===== src/rtl/cpu_io_handshake_ctrl.sv =====
// cpu_io_handshake_ctrl: CPU-side initiator for the four-phase req/ack input/output handshake.
// Optional per-phase timeout abort is built when the IO_TIMEOUT_EN macro is defined.
module cpu_io_handshake_ctrl #(
  parameter int unsigned DW      = 16,
  parameter int unsigned TIMEOUT = 255
) (
  input  logic          clk,
  input  logic          rst_b,
  input  logic          in_start,
  input  logic          out_start,
  input  logic [DW-1:0] wdata,
  output logic [DW-1:0] rdata,
  output logic          busy,
  output logic          done,
  output logic          err,
  output logic          inp_req,
  input  logic          inp_ack,
  input  logic [DW-1:0] inp_data,
  output logic          out_req,
  input  logic          out_ack,
  output logic [DW-1:0] out_data
);

  typedef enum logic [2:0] {
    IDLE    = 3'd0,
    IN_REQ  = 3'd1,
    IN_REL  = 3'd2,
    OUT_REQ = 3'd3,
    OUT_REL = 3'd4
  } state_t;

  state_t state;
  logic   advance;
  logic   timeout_hit;

  // A phase timeout shorter than two cycles could never let a handshake complete.
  if (TIMEOUT < 2) begin : g_bad_timeout
    $error("cpu_io_handshake_ctrl: TIMEOUT must be at least 2");
  end

  // The ack edge each waiting phase is looking for.
  always_comb begin
    advance = 1'b0;
    case (state)
      IN_REQ:  advance = inp_ack;
      IN_REL:  advance = ~inp_ack;
      OUT_REQ: advance = out_ack;
      OUT_REL: advance = ~out_ack;
      default: advance = 1'b0;
    endcase
  end

`ifdef IO_TIMEOUT_EN
  localparam int unsigned CW = $clog2(TIMEOUT + 1);

  logic [CW-1:0] cnt;

  // The awaited ack edge always takes priority over an expiring count.
  assign timeout_hit = (state != IDLE) && !advance && (cnt == CW'(TIMEOUT - 1));

  // Phase-age counter: restarts whenever the FSM changes state.
  always_ff @(posedge clk or negedge rst_b) begin
    if (!rst_b) begin
      cnt <= '0;
    end else if ((state == IDLE) || advance || timeout_hit) begin
      cnt <= '0;
    end else begin
      cnt <= cnt + CW'(1);
    end
  end
`else
  assign timeout_hit = 1'b0;
`endif

  // Handshake sequencer; every output is a flop so the responders see clean levels.
  always_ff @(posedge clk or negedge rst_b) begin
    if (!rst_b) begin
      state    <= IDLE;
      rdata    <= '0;
      out_data <= '0;
      busy     <= 1'b0;
      done     <= 1'b0;
      err      <= 1'b0;
      inp_req  <= 1'b0;
      out_req  <= 1'b0;
    end else begin
      done <= 1'b0;
      err  <= 1'b0;
      case (state)
        IDLE: begin
          if (in_start) begin
            state   <= IN_REQ;
            inp_req <= 1'b1;
            busy    <= 1'b1;
          end else if (out_start) begin
            state    <= OUT_REQ;
            out_data <= wdata;
            out_req  <= 1'b1;
            busy     <= 1'b1;
          end
        end

        IN_REQ: begin
          if (advance) begin
            state   <= IN_REL;
            rdata   <= inp_data;
            inp_req <= 1'b0;
          end else if (timeout_hit) begin
            state   <= IDLE;
            inp_req <= 1'b0;
            busy    <= 1'b0;
            done    <= 1'b1;
            err     <= 1'b1;
          end
        end

        IN_REL: begin
          if (advance || timeout_hit) begin
            state <= IDLE;
            busy  <= 1'b0;
            done  <= 1'b1;
            err   <= timeout_hit;
          end
        end

        OUT_REQ: begin
          if (advance) begin
            state   <= OUT_REL;
            out_req <= 1'b0;
          end else if (timeout_hit) begin
            state   <= IDLE;
            out_req <= 1'b0;
            busy    <= 1'b0;
            done    <= 1'b1;
            err     <= 1'b1;
          end
        end

        OUT_REL: begin
          if (advance || timeout_hit) begin
            state <= IDLE;
            busy  <= 1'b0;
            done  <= 1'b1;
            err   <= timeout_hit;
          end
        end

        default: begin
          state   <= IDLE;
          inp_req <= 1'b0;
          out_req <= 1'b0;
          busy    <= 1'b0;
        end
      endcase
    end
  end

endmodule


===== config.mk =====
export PLATFORM = asap7
export DESIGN_NAME = cpu_io_handshake_ctrl
export DESIGN_NICKNAME = d
export VERILOG_FILES = /design/src/rtl/cpu_io_handshake_ctrl.sv
export SDC_FILE = /design/constraint.sdc
export NUM_CORES = 1
export LEC_CHECK = 0
export ABC_CLOCK_PERIOD_IN_PS = 280
export BUFFER_PORTS_ARGS = -buffer_cell BUFx2_ASAP7_75t_R
export CORE_MARGIN = 2
export CORE_UTILIZATION = 50
export CORNER = TC
export DETAILED_ROUTE_END_ITERATION = 10
export GPL_TIMING_DRIVEN = 1
export PLACE_DENSITY = 0.8
export RECOVER_POWER = 25
export SYNTH_ARGS = -nofsm -noshare
export SYNTH_HDL_FRONTEND = slang
export SYNTH_SLANG_ARGS = --single-unit

===== constraint.sdc =====
# times in ps, capacitances in fF
create_clock -name clk -period 280 [get_ports clk]
set_input_delay 42 -clock clk [delete_from_list [all_inputs] [get_ports clk]]
set_output_delay 42 -clock clk [all_outputs]
set_load 1 [all_outputs]

==> impl_summary.log, run 1 <==
INFO  metric power.internal = 0.543 mW
INFO  metric die_width = approximately 11 um
INFO  metric synth.cell_area = ~27 sq um
INFO  metric io_pins = between 70 and 80
INFO  metric detail-route-antenna-nets = 0
INFO  metric top_signal_layer_used = M5
INFO  metric worst_slew_margin_rel = 44.7%
INFO  metric cts_inserted_buffers = 5
INFO  metric cts_root_buffer = BUFx2_ASAP7_75t_R
INFO  metric fin_cells = 364
INFO  metric place.port_buffers = 73
INFO  metric drc_violations = 0
INFO  metric m3_wirelength = roughly 270 um
INFO  metric min-delay-start = wdata[8]
INFO  metric wire_per_inst = ~1.6 um
INFO  metric route.vias.total = just under 2k
INFO  metric fmax = 3980 MHz
INFO  metric post_cts.resized_instances = 0
INFO  metric synth.distinct_cells = 26
INFO  metric synth_seq_cells = 39
INFO  metric power.share.sequential = around two fifths
INFO  metric number_of_global_route_vias_before_repair = ~1.8k
INFO  metric worst_ep_arrival_time = 287 ps
INFO  metric layout.nets = 350
INFO  metric grt_first_pass_wirelength = roughly 890 um
INFO  metric finalWeightedCongestion = 0.530
INFO  metric post-place-ws = 38.0 ps
INFO  metric drt_first_pass_iters = 3
INFO  metric htreeDepth = 2
INFO  metric grt_overflow_total = 0
INFO  metric finalSetupViolations = 0
INFO  metric drtIter0Drc = 73
INFO  metric critical_path_fanout_max = 6
INFO  metric netSwitchingPower = just under 0.3 mW
INFO  metric synth.yosys.warnings = 1
INFO  metric diodes = 0
INFO  metric worst_slack = 29.0 ps
INFO  metric clock_latency_of_the_later_clocked_register_in_the_worst_skew_pair = 52 ps
INFO  metric detailed_route_vias_per_instance = 5.43
INFO  metric hp-class = in2reg
INFO  metric core-area = 50.8 sq um
INFO  metric comb_power_share = 48.0%
INFO  metric worstSetupEndpointType = register
INFO  metric clock_power_share = 11.5%
INFO  metric whs_path_depth = 2
INFO  metric run_status = complete, no violations
INFO  metric final_max_slew_viol_count = 0
INFO  metric worst_setup_path_startpoint = state[0]
INFO  metric detailed_place_hpwl = 466 um
INFO  metric route.m4.wl = 74 um
INFO  metric critical_path.reg2reg.startpoint = state[0]
INFO  metric placement_rows = 26
INFO  metric power_leakage = 22.2 nW
INFO  metric pwr_density_cell = about 23000 mW/mm^2
INFO  metric period_share = approximately nine tenths
INFO  metric grt_setup_unrepaired = no
INFO  metric worst_ep_required_time = roughly 320 ps
INFO  metric layout.cells.most_common = BUFx2_ASAP7_75t_R
INFO  metric drv_cap = 0
INFO  metric die_y = 11.3 um
INFO  metric placed_cell_area = approximately 35 sq um
INFO  metric drive_gt1_share = between 30% and 40%
INFO  metric period_needed = 251 ps
INFO  metric dominant_combinational_cell_family_by_area_after_synthesis = compound AO/OA/AOI/OAI gates
INFO  metric ctsLongestPathBuffers = 2
INFO  metric grt_max_degree = 40
INFO  metric path_class = reg2reg
INFO  metric placed_cells_incl_taps = ~340
INFO  metric ys_seq_area_share = 55.3%
INFO  metric layout.cell_area.non_filler = 36.2 sq um
INFO  metric cts_sink_cnt = 39
INFO  metric cts.reportedPaths.clkPinSlew = 35 ps
INFO  metric critPathLaunchType = register
INFO  metric netlist_instances = 188
INFO  metric floorplan.initialDensity = 52.6%
INFO  metric synth_adder_area_share = less than 1%
INFO  metric tightest_slew = 177 ps
INFO  metric synth_compound_gate_area_share = 16.5%
INFO  metric final_cell_mix = BUFx2_ASAP7_75t_R (91), INVx1_ASAP7_75t_R (42), DFFASRHQNx1_ASAP7_75t_R (39), TIEHIx1_ASAP7_75t_R (39), AO21x1_ASAP7_75t_R (34)
INFO  metric fin_tns_setup = 0 ps
INFO  metric m2_length = 197 um
INFO  metric synth_xor_area_share = 0%
INFO  metric power.share.switching = 35.1%
INFO  metric area_growth = 35.5%
INFO  metric synth_simple_gate_area_share = 15.7%
INFO  metric hold_viol = 0
INFO  metric syn_area_per_cell = 0.142 sq um
INFO  metric skew = 4.25 ps
INFO  metric timing.hold.ws = 4.11 ps
INFO  metric irDropWorstVdd = 0.00443 V
INFO  metric r2r_cells = 5
INFO  metric groute.usage.overall = 5.50%
INFO  metric cts_tree = built
INFO  metric die-area = 128 sq um
INFO  metric routed_wl = 592 um
## synthesized netlist by cell type
master	instances	area share, %
INVx1_ASAP7_75t_R	42	6.9
DFFASRHQNx1_ASAP7_75t_R	39	55
AO21x1_ASAP7_75t_R	34	11
NOR2x1_ASAP7_75t_R	33	11
AND2x2_ASAP7_75t_R	4	1.3
BUFx3_ASAP7_75t_R	4	1.3
BUFx6f_ASAP7_75t_R	4	2.2
AO32x1_ASAP7_75t_R	3	1.3
BUFx2_ASAP7_75t_R	3	0.82
NAND2x1_ASAP7_75t_R	3	0.98
AND3x1_ASAP7_75t_R	2	0.65
AOI21x1_ASAP7_75t_R	2	0.87
OA21x2_ASAP7_75t_R	2	0.76
AND2x4_ASAP7_75t_R	1	0.55
AND4x2_ASAP7_75t_R	1	0.44
AO21x2_ASAP7_75t_R	1	0.38
AO221x1_ASAP7_75t_R	1	0.55
AO221x2_ASAP7_75t_R	1	0.60
BUFx4f_ASAP7_75t_R	1	0.44
MAJx3_ASAP7_75t_R	1	0.55
NOR3x1_ASAP7_75t_R	1	0.60
OA211x2_ASAP7_75t_R	1	0.44
OAI21x1_ASAP7_75t_R	1	0.44
OR4x1_ASAP7_75t_R	1	0.38
TIEHIx1_ASAP7_75t_R	1	0.16
TIELOx1_ASAP7_75t_R	1	0.16
## stage by stage
step	total power [mW]	util, %
6_report	0.836	71.3
5_1_grt	0.873	71.3
4_1_cts	0.840	69.4
3_5_place_dp	0.747	67.9
3_3_place_gp	0.740	67.9
2_1_floorplan	0.631	-
## area by class of cell
type,instances,area [sq um]
clock buffers,7,0.744
fillers,292,14.6
inverters,42,1.84
multi-input cells,93,8.75
flip-flops and latches,39,14.8
well taps,52,1.52
tie cells,40,1.75
repair buffers,91,6.82
## worst paths after layout
path / end / slack (ps)
max: busy / 29
min: out_data[8] / 4
max reg2reg: busy / 29
min reg2reg: rdata[7] / 73
max in group asynchronous: out_data[1] / 225
min in group asynchronous: out_data[10] / 12
## worst max-delay path: stages (launching register included)
cell and delay (ps):
DFFASRHQNx1_ASAP7_75t_R 81, AND2x4_ASAP7_75t_R 33, AO32x1_ASAP7_75t_R 41, AOI21x1_ASAP7_75t_R 33, AO21x1_ASAP7_75t_R 27, AO21x2_ASAP7_75t_R 20
## power by group through the flow
stage          clock (mW)  combinational [mW]  sequential (mW)
6_report           0.0958               0.401            0.339
5_1_grt             0.103               0.425            0.345
4_1_cts            0.0974               0.403            0.340
3_5_place_dp            0               0.402            0.345
3_3_place_gp            0               0.397            0.343
2_1_floorplan           0               0.298            0.334
## repair_timing
item,in CTS,in global routing
hold buffers,0,13
setup buffers,0,0
hold endpoints to repair,0,13
## flip-flops by register name, summed over array words and instances (netlist names)
register / cells
state: 3
inp_req: 1
busy: 1
rdata: 16
out_data: 16
out_req: 1
done: 1
## layer usage
metal	vias to the layer above	track usage [%]
M3	135	10.3
M7	-	0
M2	1016	10.8
M1	779	-
M5	0	3.02
M6	0	0
M4	46	3.09
## cells by family after synthesis
family | count (synthesis)
other cells | 2
buf+inv | 54
compound gates | 46
fa+ha+maj | 1
simple gates | 46
flops | 39
Note: power is estimated with default switching activity, not from simulation.
==> inputs of run 2 (changes only) <==
Settings changed: ABC_AREA set to 1, PLACE_DENSITY 0.8 to 0.79.
==> impl_summary.log, run 2 <==
INFO  metric synth_top_cells_by_area = DFFASRHQNx1_ASAP7_75t_R (50%), NOR2x1_ASAP7_75t_R (6.8%), INVx1_ASAP7_75t_R (6.6%) (was DFFASRHQNx1_ASAP7_75t_R (55%), AO21x1_ASAP7_75t_R (11%), NOR2x1_ASAP7_75t_R (11%))
INFO  metric detailed_route_vias_per_instance = 5.59 (was 5.43)
INFO  metric grt_max_degree = 40 (unchanged)
INFO  metric htreeDepth = 2 (unchanged)
INFO  metric drc_violations = 0 (unchanged)
INFO  metric number_of_global_route_vias_before_repair = 2031 (was 1799)
INFO  metric placed_cell_area = 37.1 sq um (was 34.5 sq um)
INFO  metric cts_sink_cnt = 39 (unchanged)
INFO  metric drt_first_pass_iters = 2 (was 3)
INFO  metric layout.nets = 378 (was 350)
INFO  metric cts_root_buffer = BUFx2_ASAP7_75t_R (unchanged)
INFO  metric period_share = 94.1% (was 89.6%)
INFO  metric floorplan.initialDensity = 53.6% (was 52.6%)
INFO  metric hold_viol = 0 (unchanged)
INFO  metric syn_area_per_cell = 0.139 sq um (was 0.142 sq um)
INFO  metric power.share.sequential = 37.0% (was 40.6%)
INFO  metric timing.hold.ws = 4.55 ps (was 4.11 ps)
INFO  metric die_y = 11.7 um (was 11.3 um)
INFO  metric synth.distinct_cells = 26 (unchanged)
INFO  metric worst_ep_required_time = 318 ps (was 316 ps)
INFO  metric comb_power_share = 51.8% (was 48.0%)
INFO  metric final_cell_mix = BUFx2_ASAP7_75t_R (93), INVx1_ASAP7_75t_R (45), DFFASRHQNx1_ASAP7_75t_R (39), TIEHIx1_ASAP7_75t_R (39), NOR2x1_ASAP7_75t_R (23) (was BUFx2_ASAP7_75t_R (91), INVx1_ASAP7_75t_R (42), DFFASRHQNx1_ASAP7_75t_R (39), TIEHIx1_ASAP7_75t_R (39), AO21x1_ASAP7_75t_R (34))
INFO  metric hp-class = in2reg (unchanged)
INFO  metric ys_seq_area_share = 49.7% (was 55.3%)
INFO  metric wire_per_inst = 1.64 um (was 1.63 um)
INFO  metric area_growth = 31.1% (was 35.5%)
INFO  metric skew = 3.97 ps (was 4.25 ps)
INFO  metric drive_gt1_share = 36.7% (was 35.3%)
INFO  metric ctsLongestPathBuffers = 2 (unchanged)
INFO  metric finalPower = 0.842 mW (was 0.836 mW)
INFO  metric grt_first_pass_wirelength = 1.01 mm (was 892 um)
INFO  metric min-delay-start = wdata[12] (was wdata[8])
INFO  metric route.vias.total = 2209 (was 1976)
INFO  metric critPathLaunchType = register (unchanged)
INFO  metric post-synth-top-count-cell = INVx1_ASAP7_75t_R (unchanged)
INFO  metric die_width = 11.7 um (was 11.3 um)
INFO  metric final_max_slew_viol_count = 0 (unchanged)
INFO  metric cts.reportedPaths.clkPinSlew = 37 ps (was 35 ps)
INFO  metric detail-route-antenna-nets = 0 (unchanged)
INFO  metric worst_slew_margin_rel = 46.2% (was 44.7%)
INFO  metric place.port_buffers = 73 (unchanged)
INFO  metric largestRegisters = out_data x16, rdata x16, state x3 (unchanged)
INFO  metric cts_inserted_buffers = 5 (unchanged)
INFO  metric critical_path_fanout_max = 33 (was 6)
INFO  metric irDropWorstVdd = 0.00434 V (was 0.00443 V)
INFO  metric core-area = 55.5 sq um (was 50.8 sq um)
INFO  metric power.internal = 0.513 mW (was 0.543 mW)
INFO  metric hold_buffers = 0 (unchanged)
INFO  metric pwr_density_cell = 21600 mW/mm^2 (was 23100 mW/mm^2)
INFO  metric clock_power_share = 11.2% (was 11.5%)
INFO  metric layout.cells.most_common = BUFx2_ASAP7_75t_R (unchanged)
INFO  metric post-cts-setup-buffer-count = 0 (unchanged)
INFO  metric io_pins = 75 (unchanged)
INFO  metric finalSetupViolations = 0 (unchanged)
INFO  metric post_cts.resized_instances = 0 (unchanged)
INFO  metric worstSetupEndpointType = register (unchanged)
INFO  metric fin_tns_setup = 0 ps (unchanged)
INFO  metric area_share_of_the_largest_cell_type_after_synthesis = 49.7% (was 55.3%)
INFO  metric synth_top_cell_by_area = DFFASRHQNx1_ASAP7_75t_R (unchanged)
INFO  metric setup.reg_to_reg.worst_slack = 16 ps (was 29 ps)
INFO  metric clock_latency_of_the_later_clocked_register_in_the_worst_skew_pair = 53 ps (was 52 ps)
INFO  metric layout.cell_area.non_filler = 39.0 sq um (was 36.2 sq um)
INFO  metric detailed_place_hpwl = 494 um (was 466 um)
INFO  metric groute.usage.overall = 5.69% (was 5.50%)
INFO  metric grt_setup_unrepaired = no (unchanged)
INFO  metric placement_rows = 27 (was 26)
INFO  metric synth_seq_cells = 39 (unchanged)
INFO  metric synthTopCellsByCount = INVx1_ASAP7_75t_R (45), DFFASRHQNx1_ASAP7_75t_R (39), NOR2x1_ASAP7_75t_R (23) (was INVx1_ASAP7_75t_R (42), DFFASRHQNx1_ASAP7_75t_R (39), AO21x1_ASAP7_75t_R (34))
INFO  metric finalWeightedCongestion = 0.547 (was 0.530)
INFO  metric tightest_slew = 172 ps (was 177 ps)
INFO  metric path_class = reg2reg (unchanged)
INFO  metric fmax = 3790 MHz (was 3980 MHz)
INFO  metric diodes = 0 (unchanged)
INFO  metric netSwitchingPower = 0.329 mW (was 0.293 mW)
INFO  metric run_status = complete, no violations (unchanged)
INFO  metric synth.yosys.warnings = 1 (unchanged)
INFO  metric placed_cells_incl_taps = 372 (was 344)
INFO  metric grt_overflow_total = 0 (unchanged)
INFO  metric worst_setup_path_startpoint = state[2] (was state[0])
INFO  metric worst_ep_arrival_time = 302 ps (was 287 ps)
INFO  metric nFillCells = 312 (was 292)
INFO  metric synth.cell_area = 29.7 sq um (was 26.7 sq um)
INFO  metric async_flop_share = 100% (unchanged)
INFO  metric cts_tree = built (unchanged)
INFO  metric power_leakage = 24.8 nW (was 22.2 nW)
INFO  metric synth_flop_type = DFFASRHQNx1_ASAP7_75t_R (unchanged)
INFO  metric period_needed = 264 ps (was 251 ps)
INFO  metric drv_cap = 0 (unchanged)
INFO  metric power.share.switching = 39.0% (was 35.1%)
INFO  metric drtIter0Drc = 70 (was 73)
INFO  metric die-area = 137 sq um (was 128 sq um)
INFO  metric routed_wl = 648 um (was 592 um)
INFO  metric critical_path.reg2reg.startpoint = state[2] (was state[0])
INFO  metric fin_cells = 395 (was 364)
INFO  metric netlist_instances = 214 (was 188)
## run 2: cell types whose count changed in the layout (fill, tap and decap cells not counted), sizes merged, moves of 5 or more
cell and delta:
NOR2 -8, AND3 +17, NAND2 +9, OAI21 +6, AOI21 +5, INV +8
## run 2: metal layers
| layer | vias to the layer above | GRT usage [%] | wire length [um] |
|---|---|---|---|
| M1 | 866 | - | - |
| M6 | 0 | 0 | 0 |
| M4 | 50 | 1.69 | 61 |
| M7 | - | 0 | 0 |
| M5 | 0 | 3.45 | 61 |
| M2 | 1136 | 12.1 | 224 |
| M3 | 157 | 10.7 | 300 |
## run 2: cells by family after synthesis
group                  share of synthesized area [%]
buffers and inverters                           13.1
AND/OR/NAND/NOR                                 20.2
other                                          0.294
flip-flops                                      49.7
AO/OA/AOI/OAI                                   16.7
## run 2: layout make-up
cell class                      instances  area (sq um)  share of cell area (%)
Tap cell                               54          1.57                    4.04
Multi-Input combinational cell        112          10.9                    28.1
Inverter                               48          2.19                    5.61
Timing Repair Buffer                   94          7.00                    18.0
Tie cell                               40          1.75                    4.49
Clock inverter                          2         0.175                   0.449
Sequential cell                        39          14.8                    37.9
Clock buffer                            6         0.569                    1.46
## run 2: through the flow
stage               setup WS, ps  utilization [%]
detailed placement          20.2             66.9
floorplan                   43.2                -
CTS                         19.6             68.3
global placement            21.4             66.9
global route                7.89             70.2
finish                      16.5             70.2
## run 2: final timing paths
| kind | end | cells past startpoint |
|---|---|---|
| worst max-delay path | out_data[5] | 6 |
| worst min-delay path | out_data[12] | 2 |
| worst max register to register | out_data[5] | 6 |
| worst min register to register | inp_req | 1 |
| max in group asynchronous | out_data[0] | 1 |
| min in group asynchronous | rdata[15] | 1 |
## run 2: worst max-delay path, cell delays in order, from the launching register on
cell and delay (ps):
DFFASRHQNx1_ASAP7_75t_R 98, NAND2x2_ASAP7_75t_R 30, NOR2x2_ASAP7_75t_R 23, AND3x1_ASAP7_75t_R 22, BUFx6f_ASAP7_75t_R 32, NOR2x1_ASAP7_75t_R 17
AO21x2_ASAP7_75t_R 19
## run 2: power by group through the flow
stage	clock network [mW]	logic, mW	registers, mW
2_1_floorplan	0	0.342	0.307
3_5_place_dp	0	0.435	0.318
6_report	0.0940	0.436	0.312
4_1_cts	0.0951	0.437	0.312
5_1_grt	0.100	0.464	0.316
3_3_place_gp	0	0.431	0.317
==> inputs of run 3 (changes only) <==
Settings changed: CORE_MARGIN 2 to 1.5.
==> impl_summary.log, run 3 (same netlist as run 2, synthesis figures left out) <==
INFO  metric groute.usage.overall = 6.59% (was 5.69%)
INFO  metric placement_rows = 28 (was 27)
INFO  metric route.m4.wl = 55 um (was 61 um)
INFO  metric ctsLongestPathBuffers = 2 (unchanged)
INFO  metric tightest_slew = 170 ps (was 172 ps)
INFO  metric final_max_slew_viol_count = 0 (unchanged)
INFO  metric cts_sink_cnt = 39 (unchanged)
INFO  metric power_leakage = 24.6 nW (was 24.8 nW)
INFO  metric drc_violations = 0 (unchanged)
INFO  metric nFillCells = 325 (was 312)
INFO  metric io_pins = 75 (unchanged)
INFO  metric setup.reg_to_reg.worst_slack = 12 ps (was 16 ps)
INFO  metric m3_wirelength = 265 um (was 300 um)
INFO  metric cts_tree = built (unchanged)
INFO  metric worstSetupEndpointType = register (unchanged)
INFO  metric fmax = 3730 MHz (was 3790 MHz)
INFO  metric grt_setup_unrepaired = no (unchanged)
INFO  metric grt_max_degree = 40 (unchanged)
INFO  metric layout.nets = 374 (was 378)
INFO  metric fin_tns_setup = 0 ps (unchanged)
INFO  metric worst_ep_required_time = 317 ps (was 318 ps)
INFO  metric hp-class = in2reg (unchanged)
INFO  metric critPathLaunchType = register (unchanged)
INFO  metric worst_ep_arrival_time = 305 ps (was 302 ps)
INFO  metric timing.hold.ws = 4.91 ps (was 4.55 ps)
INFO  metric die_width = 10.7 um (was 11.7 um)
INFO  metric netSwitchingPower = 0.326 mW (was 0.329 mW)
INFO  metric m2_length = 214 um (was 224 um)
INFO  metric diodes = 0 (unchanged)
INFO  metric grt_first_pass_wirelength = 954 um (was 1.01 mm)
INFO  metric grt_overflow_total = 0 (unchanged)
INFO  metric detail-route-antenna-nets = 0 (unchanged)
INFO  metric run_status = complete, no violations (unchanged)
INFO  metric worst_slew_margin_rel = 47.0% (was 46.2%)
INFO  metric hold_viol = 0 (unchanged)
INFO  metric detailed_place_hpwl = 467 um (was 494 um)
INFO  metric wire_per_inst = 1.50 um (was 1.64 um)
INFO  metric floorplan.initialDensity = 51.3% (was 53.6%)
INFO  metric detailed_route_vias_per_instance = 5.45 (was 5.59)
INFO  metric routed_wl = 590 um (was 648 um)
INFO  metric drtIter0Drc = 28 (was 70)
INFO  metric drive_gt1_share = 35.9% (was 36.7%)
INFO  metric clock_power_share = 11.1% (was 11.2%)
INFO  metric top_signal_layer_used = M5 (unchanged)
INFO  metric largestRegisters = out_data x16, rdata x16, state x3 (unchanged)
INFO  metric place.port_buffers = 73 (unchanged)
INFO  metric route.vias.total = 2142 (was 2209)
INFO  metric area_growth = 30.4% (was 31.1%)
INFO  metric pwr_density_cell = 21700 mW/mm^2 (was 21600 mW/mm^2)
INFO  metric number_of_global_route_vias_before_repair = 2024 (was 2031)
INFO  metric drt_first_pass_iters = 2 (unchanged)
INFO  metric drv_cap = 0 (unchanged)
INFO  metric power.internal = 0.515 mW (was 0.513 mW)
INFO  metric cts_inserted_buffers = 5 (unchanged)
INFO  metric htreeDepth = 2 (unchanged)
INFO  metric period_needed = 268 ps (was 264 ps)
INFO  metric finalWeightedCongestion = 0.516 (was 0.547)
INFO  metric die_y = 10.7 um (was 11.7 um)
INFO  metric power.share.sequential = 37.1% (was 37.0%)
INFO  metric die-area = 115 sq um (was 137 sq um)
INFO  metric irDropWorstVdd = 0.00420 V (was 0.00434 V)
INFO  metric cts.reportedPaths.clkPinSlew = 37 ps (about the same)
INFO  metric skew = 4.98 ps (was 3.97 ps)
INFO  metric comb_power_share = 51.8% (about the same)
INFO  metric core-area = 58.0 sq um (was 55.5 sq um)
INFO  metric critical_path_fanout_max = 16 (was 33)
INFO  metric cts_root_buffer = BUFx2_ASAP7_75t_R (unchanged)
INFO  metric path_class = reg2reg (unchanged)
INFO  metric clock_latency_of_the_later_clocked_register_in_the_worst_skew_pair = 54 ps (was 53 ps)
INFO  metric power.share.switching = 38.8% (was 39.0%)
INFO  metric finalSetupViolations = 0 (unchanged)
INFO  metric final_cell_mix = BUFx2_ASAP7_75t_R (88), INVx1_ASAP7_75t_R (45), DFFASRHQNx1_ASAP7_75t_R (39), TIEHIx1_ASAP7_75t_R (39), NOR2x1_ASAP7_75t_R (23) (was BUFx2_ASAP7_75t_R (93), INVx1_ASAP7_75t_R (45), DFFASRHQNx1_ASAP7_75t_R (39), TIEHIx1_ASAP7_75t_R (39), NOR2x1_ASAP7_75t_R (23))
INFO  metric period_share = 95.7% (was 94.1%)
INFO  metric layout.cells.most_common = BUFx2_ASAP7_75t_R (unchanged)
run 3: through the flow:
| stage | total power [mW] | cell area [sq um] | setup WS [ps] | std cells | util, % |
|---|---|---|---|---|---|
| finish | 0.841 | 38.8 | 12.0 | 393 | 66.9 |
| detailed placement | 0.755 | 37.3 | 18.5 | 375 | 64.3 |
| global placement | 0.750 | 37.3 | 23.0 | 375 | 64.3 |
| CTS | 0.846 | 38.2 | 12.8 | 385 | 65.9 |
| floorplan | 0.650 | 31.4 | 43.2 | 252 | - |
| global route | 0.880 | 38.8 | 6.58 | 393 | 66.9 |
run 3: routing by layer:
metal	track usage (%)	vias up
M7	0	-
M6	0	0
M5	4.08	0
M4	1.83	53
M3	11.9	151
M2	14.7	1080
M1	-	858
run 3: worst max-delay path: stages (launching register included):
cell,delay (ps)
DFFASRHQNx1_ASAP7_75t_R,98
AND3x1_ASAP7_75t_R,49
NAND2x1_ASAP7_75t_R,67
AO21x1_ASAP7_75t_R,35
run 3: power by group through the flow:
| stage | clock (mW) | sequential [mW] | combinational [mW] |
|---|---|---|---|
| after CTS | 0.0957 | 0.313 | 0.438 |
| after global routing | 0.101 | 0.317 | 0.461 |
| after floorplan | 0 | 0.307 | 0.342 |
| final | 0.0935 | 0.312 | 0.436 |
| after detailed placement | 0 | 0.318 | 0.436 |
| after global placement | 0 | 0.317 | 0.433 |
run 3: area by class of cell:
type | instances | area, sq um | area share (%)
Inverter | 48 | 2.19 | 5.64
Tie cell | 40 | 1.75 | 4.51
Tap cell | 56 | 1.63 | 4.21
Clock buffer | 6 | 0.569 | 1.47
Sequential cell | 39 | 14.8 | 38.1
Clock inverter | 2 | 0.175 | 0.451
Timing Repair Buffer | 90 | 6.72 | 17.3
Multi-Input combinational cell | 112 | 10.9 | 28.2
run 3: repair_timing:
item / in CTS / in global routing
setup buffers: 0 / 0
hold buffers: 2 / 8
endpoints found under the setup margin: 0 / 0
gates resized for setup: 0 / 0
endpoints found under the hold margin: 2 / 8
run 3: worst paths after layout:
| kind | to | depth (start not counted) | start |
|---|---|---|---|
| max | rdata[15] | 3 | state[2] |
| min | out_data[4] | 2 | wdata[4] |
| max reg2reg | rdata[15] | 3 | state[2] |
| min reg2reg | out_req | 1 | out_req |
| max in group asynchronous | out_data[9] | 1 | rst_b |
| min in group asynchronous | rdata[8] | 1 | rst_b |
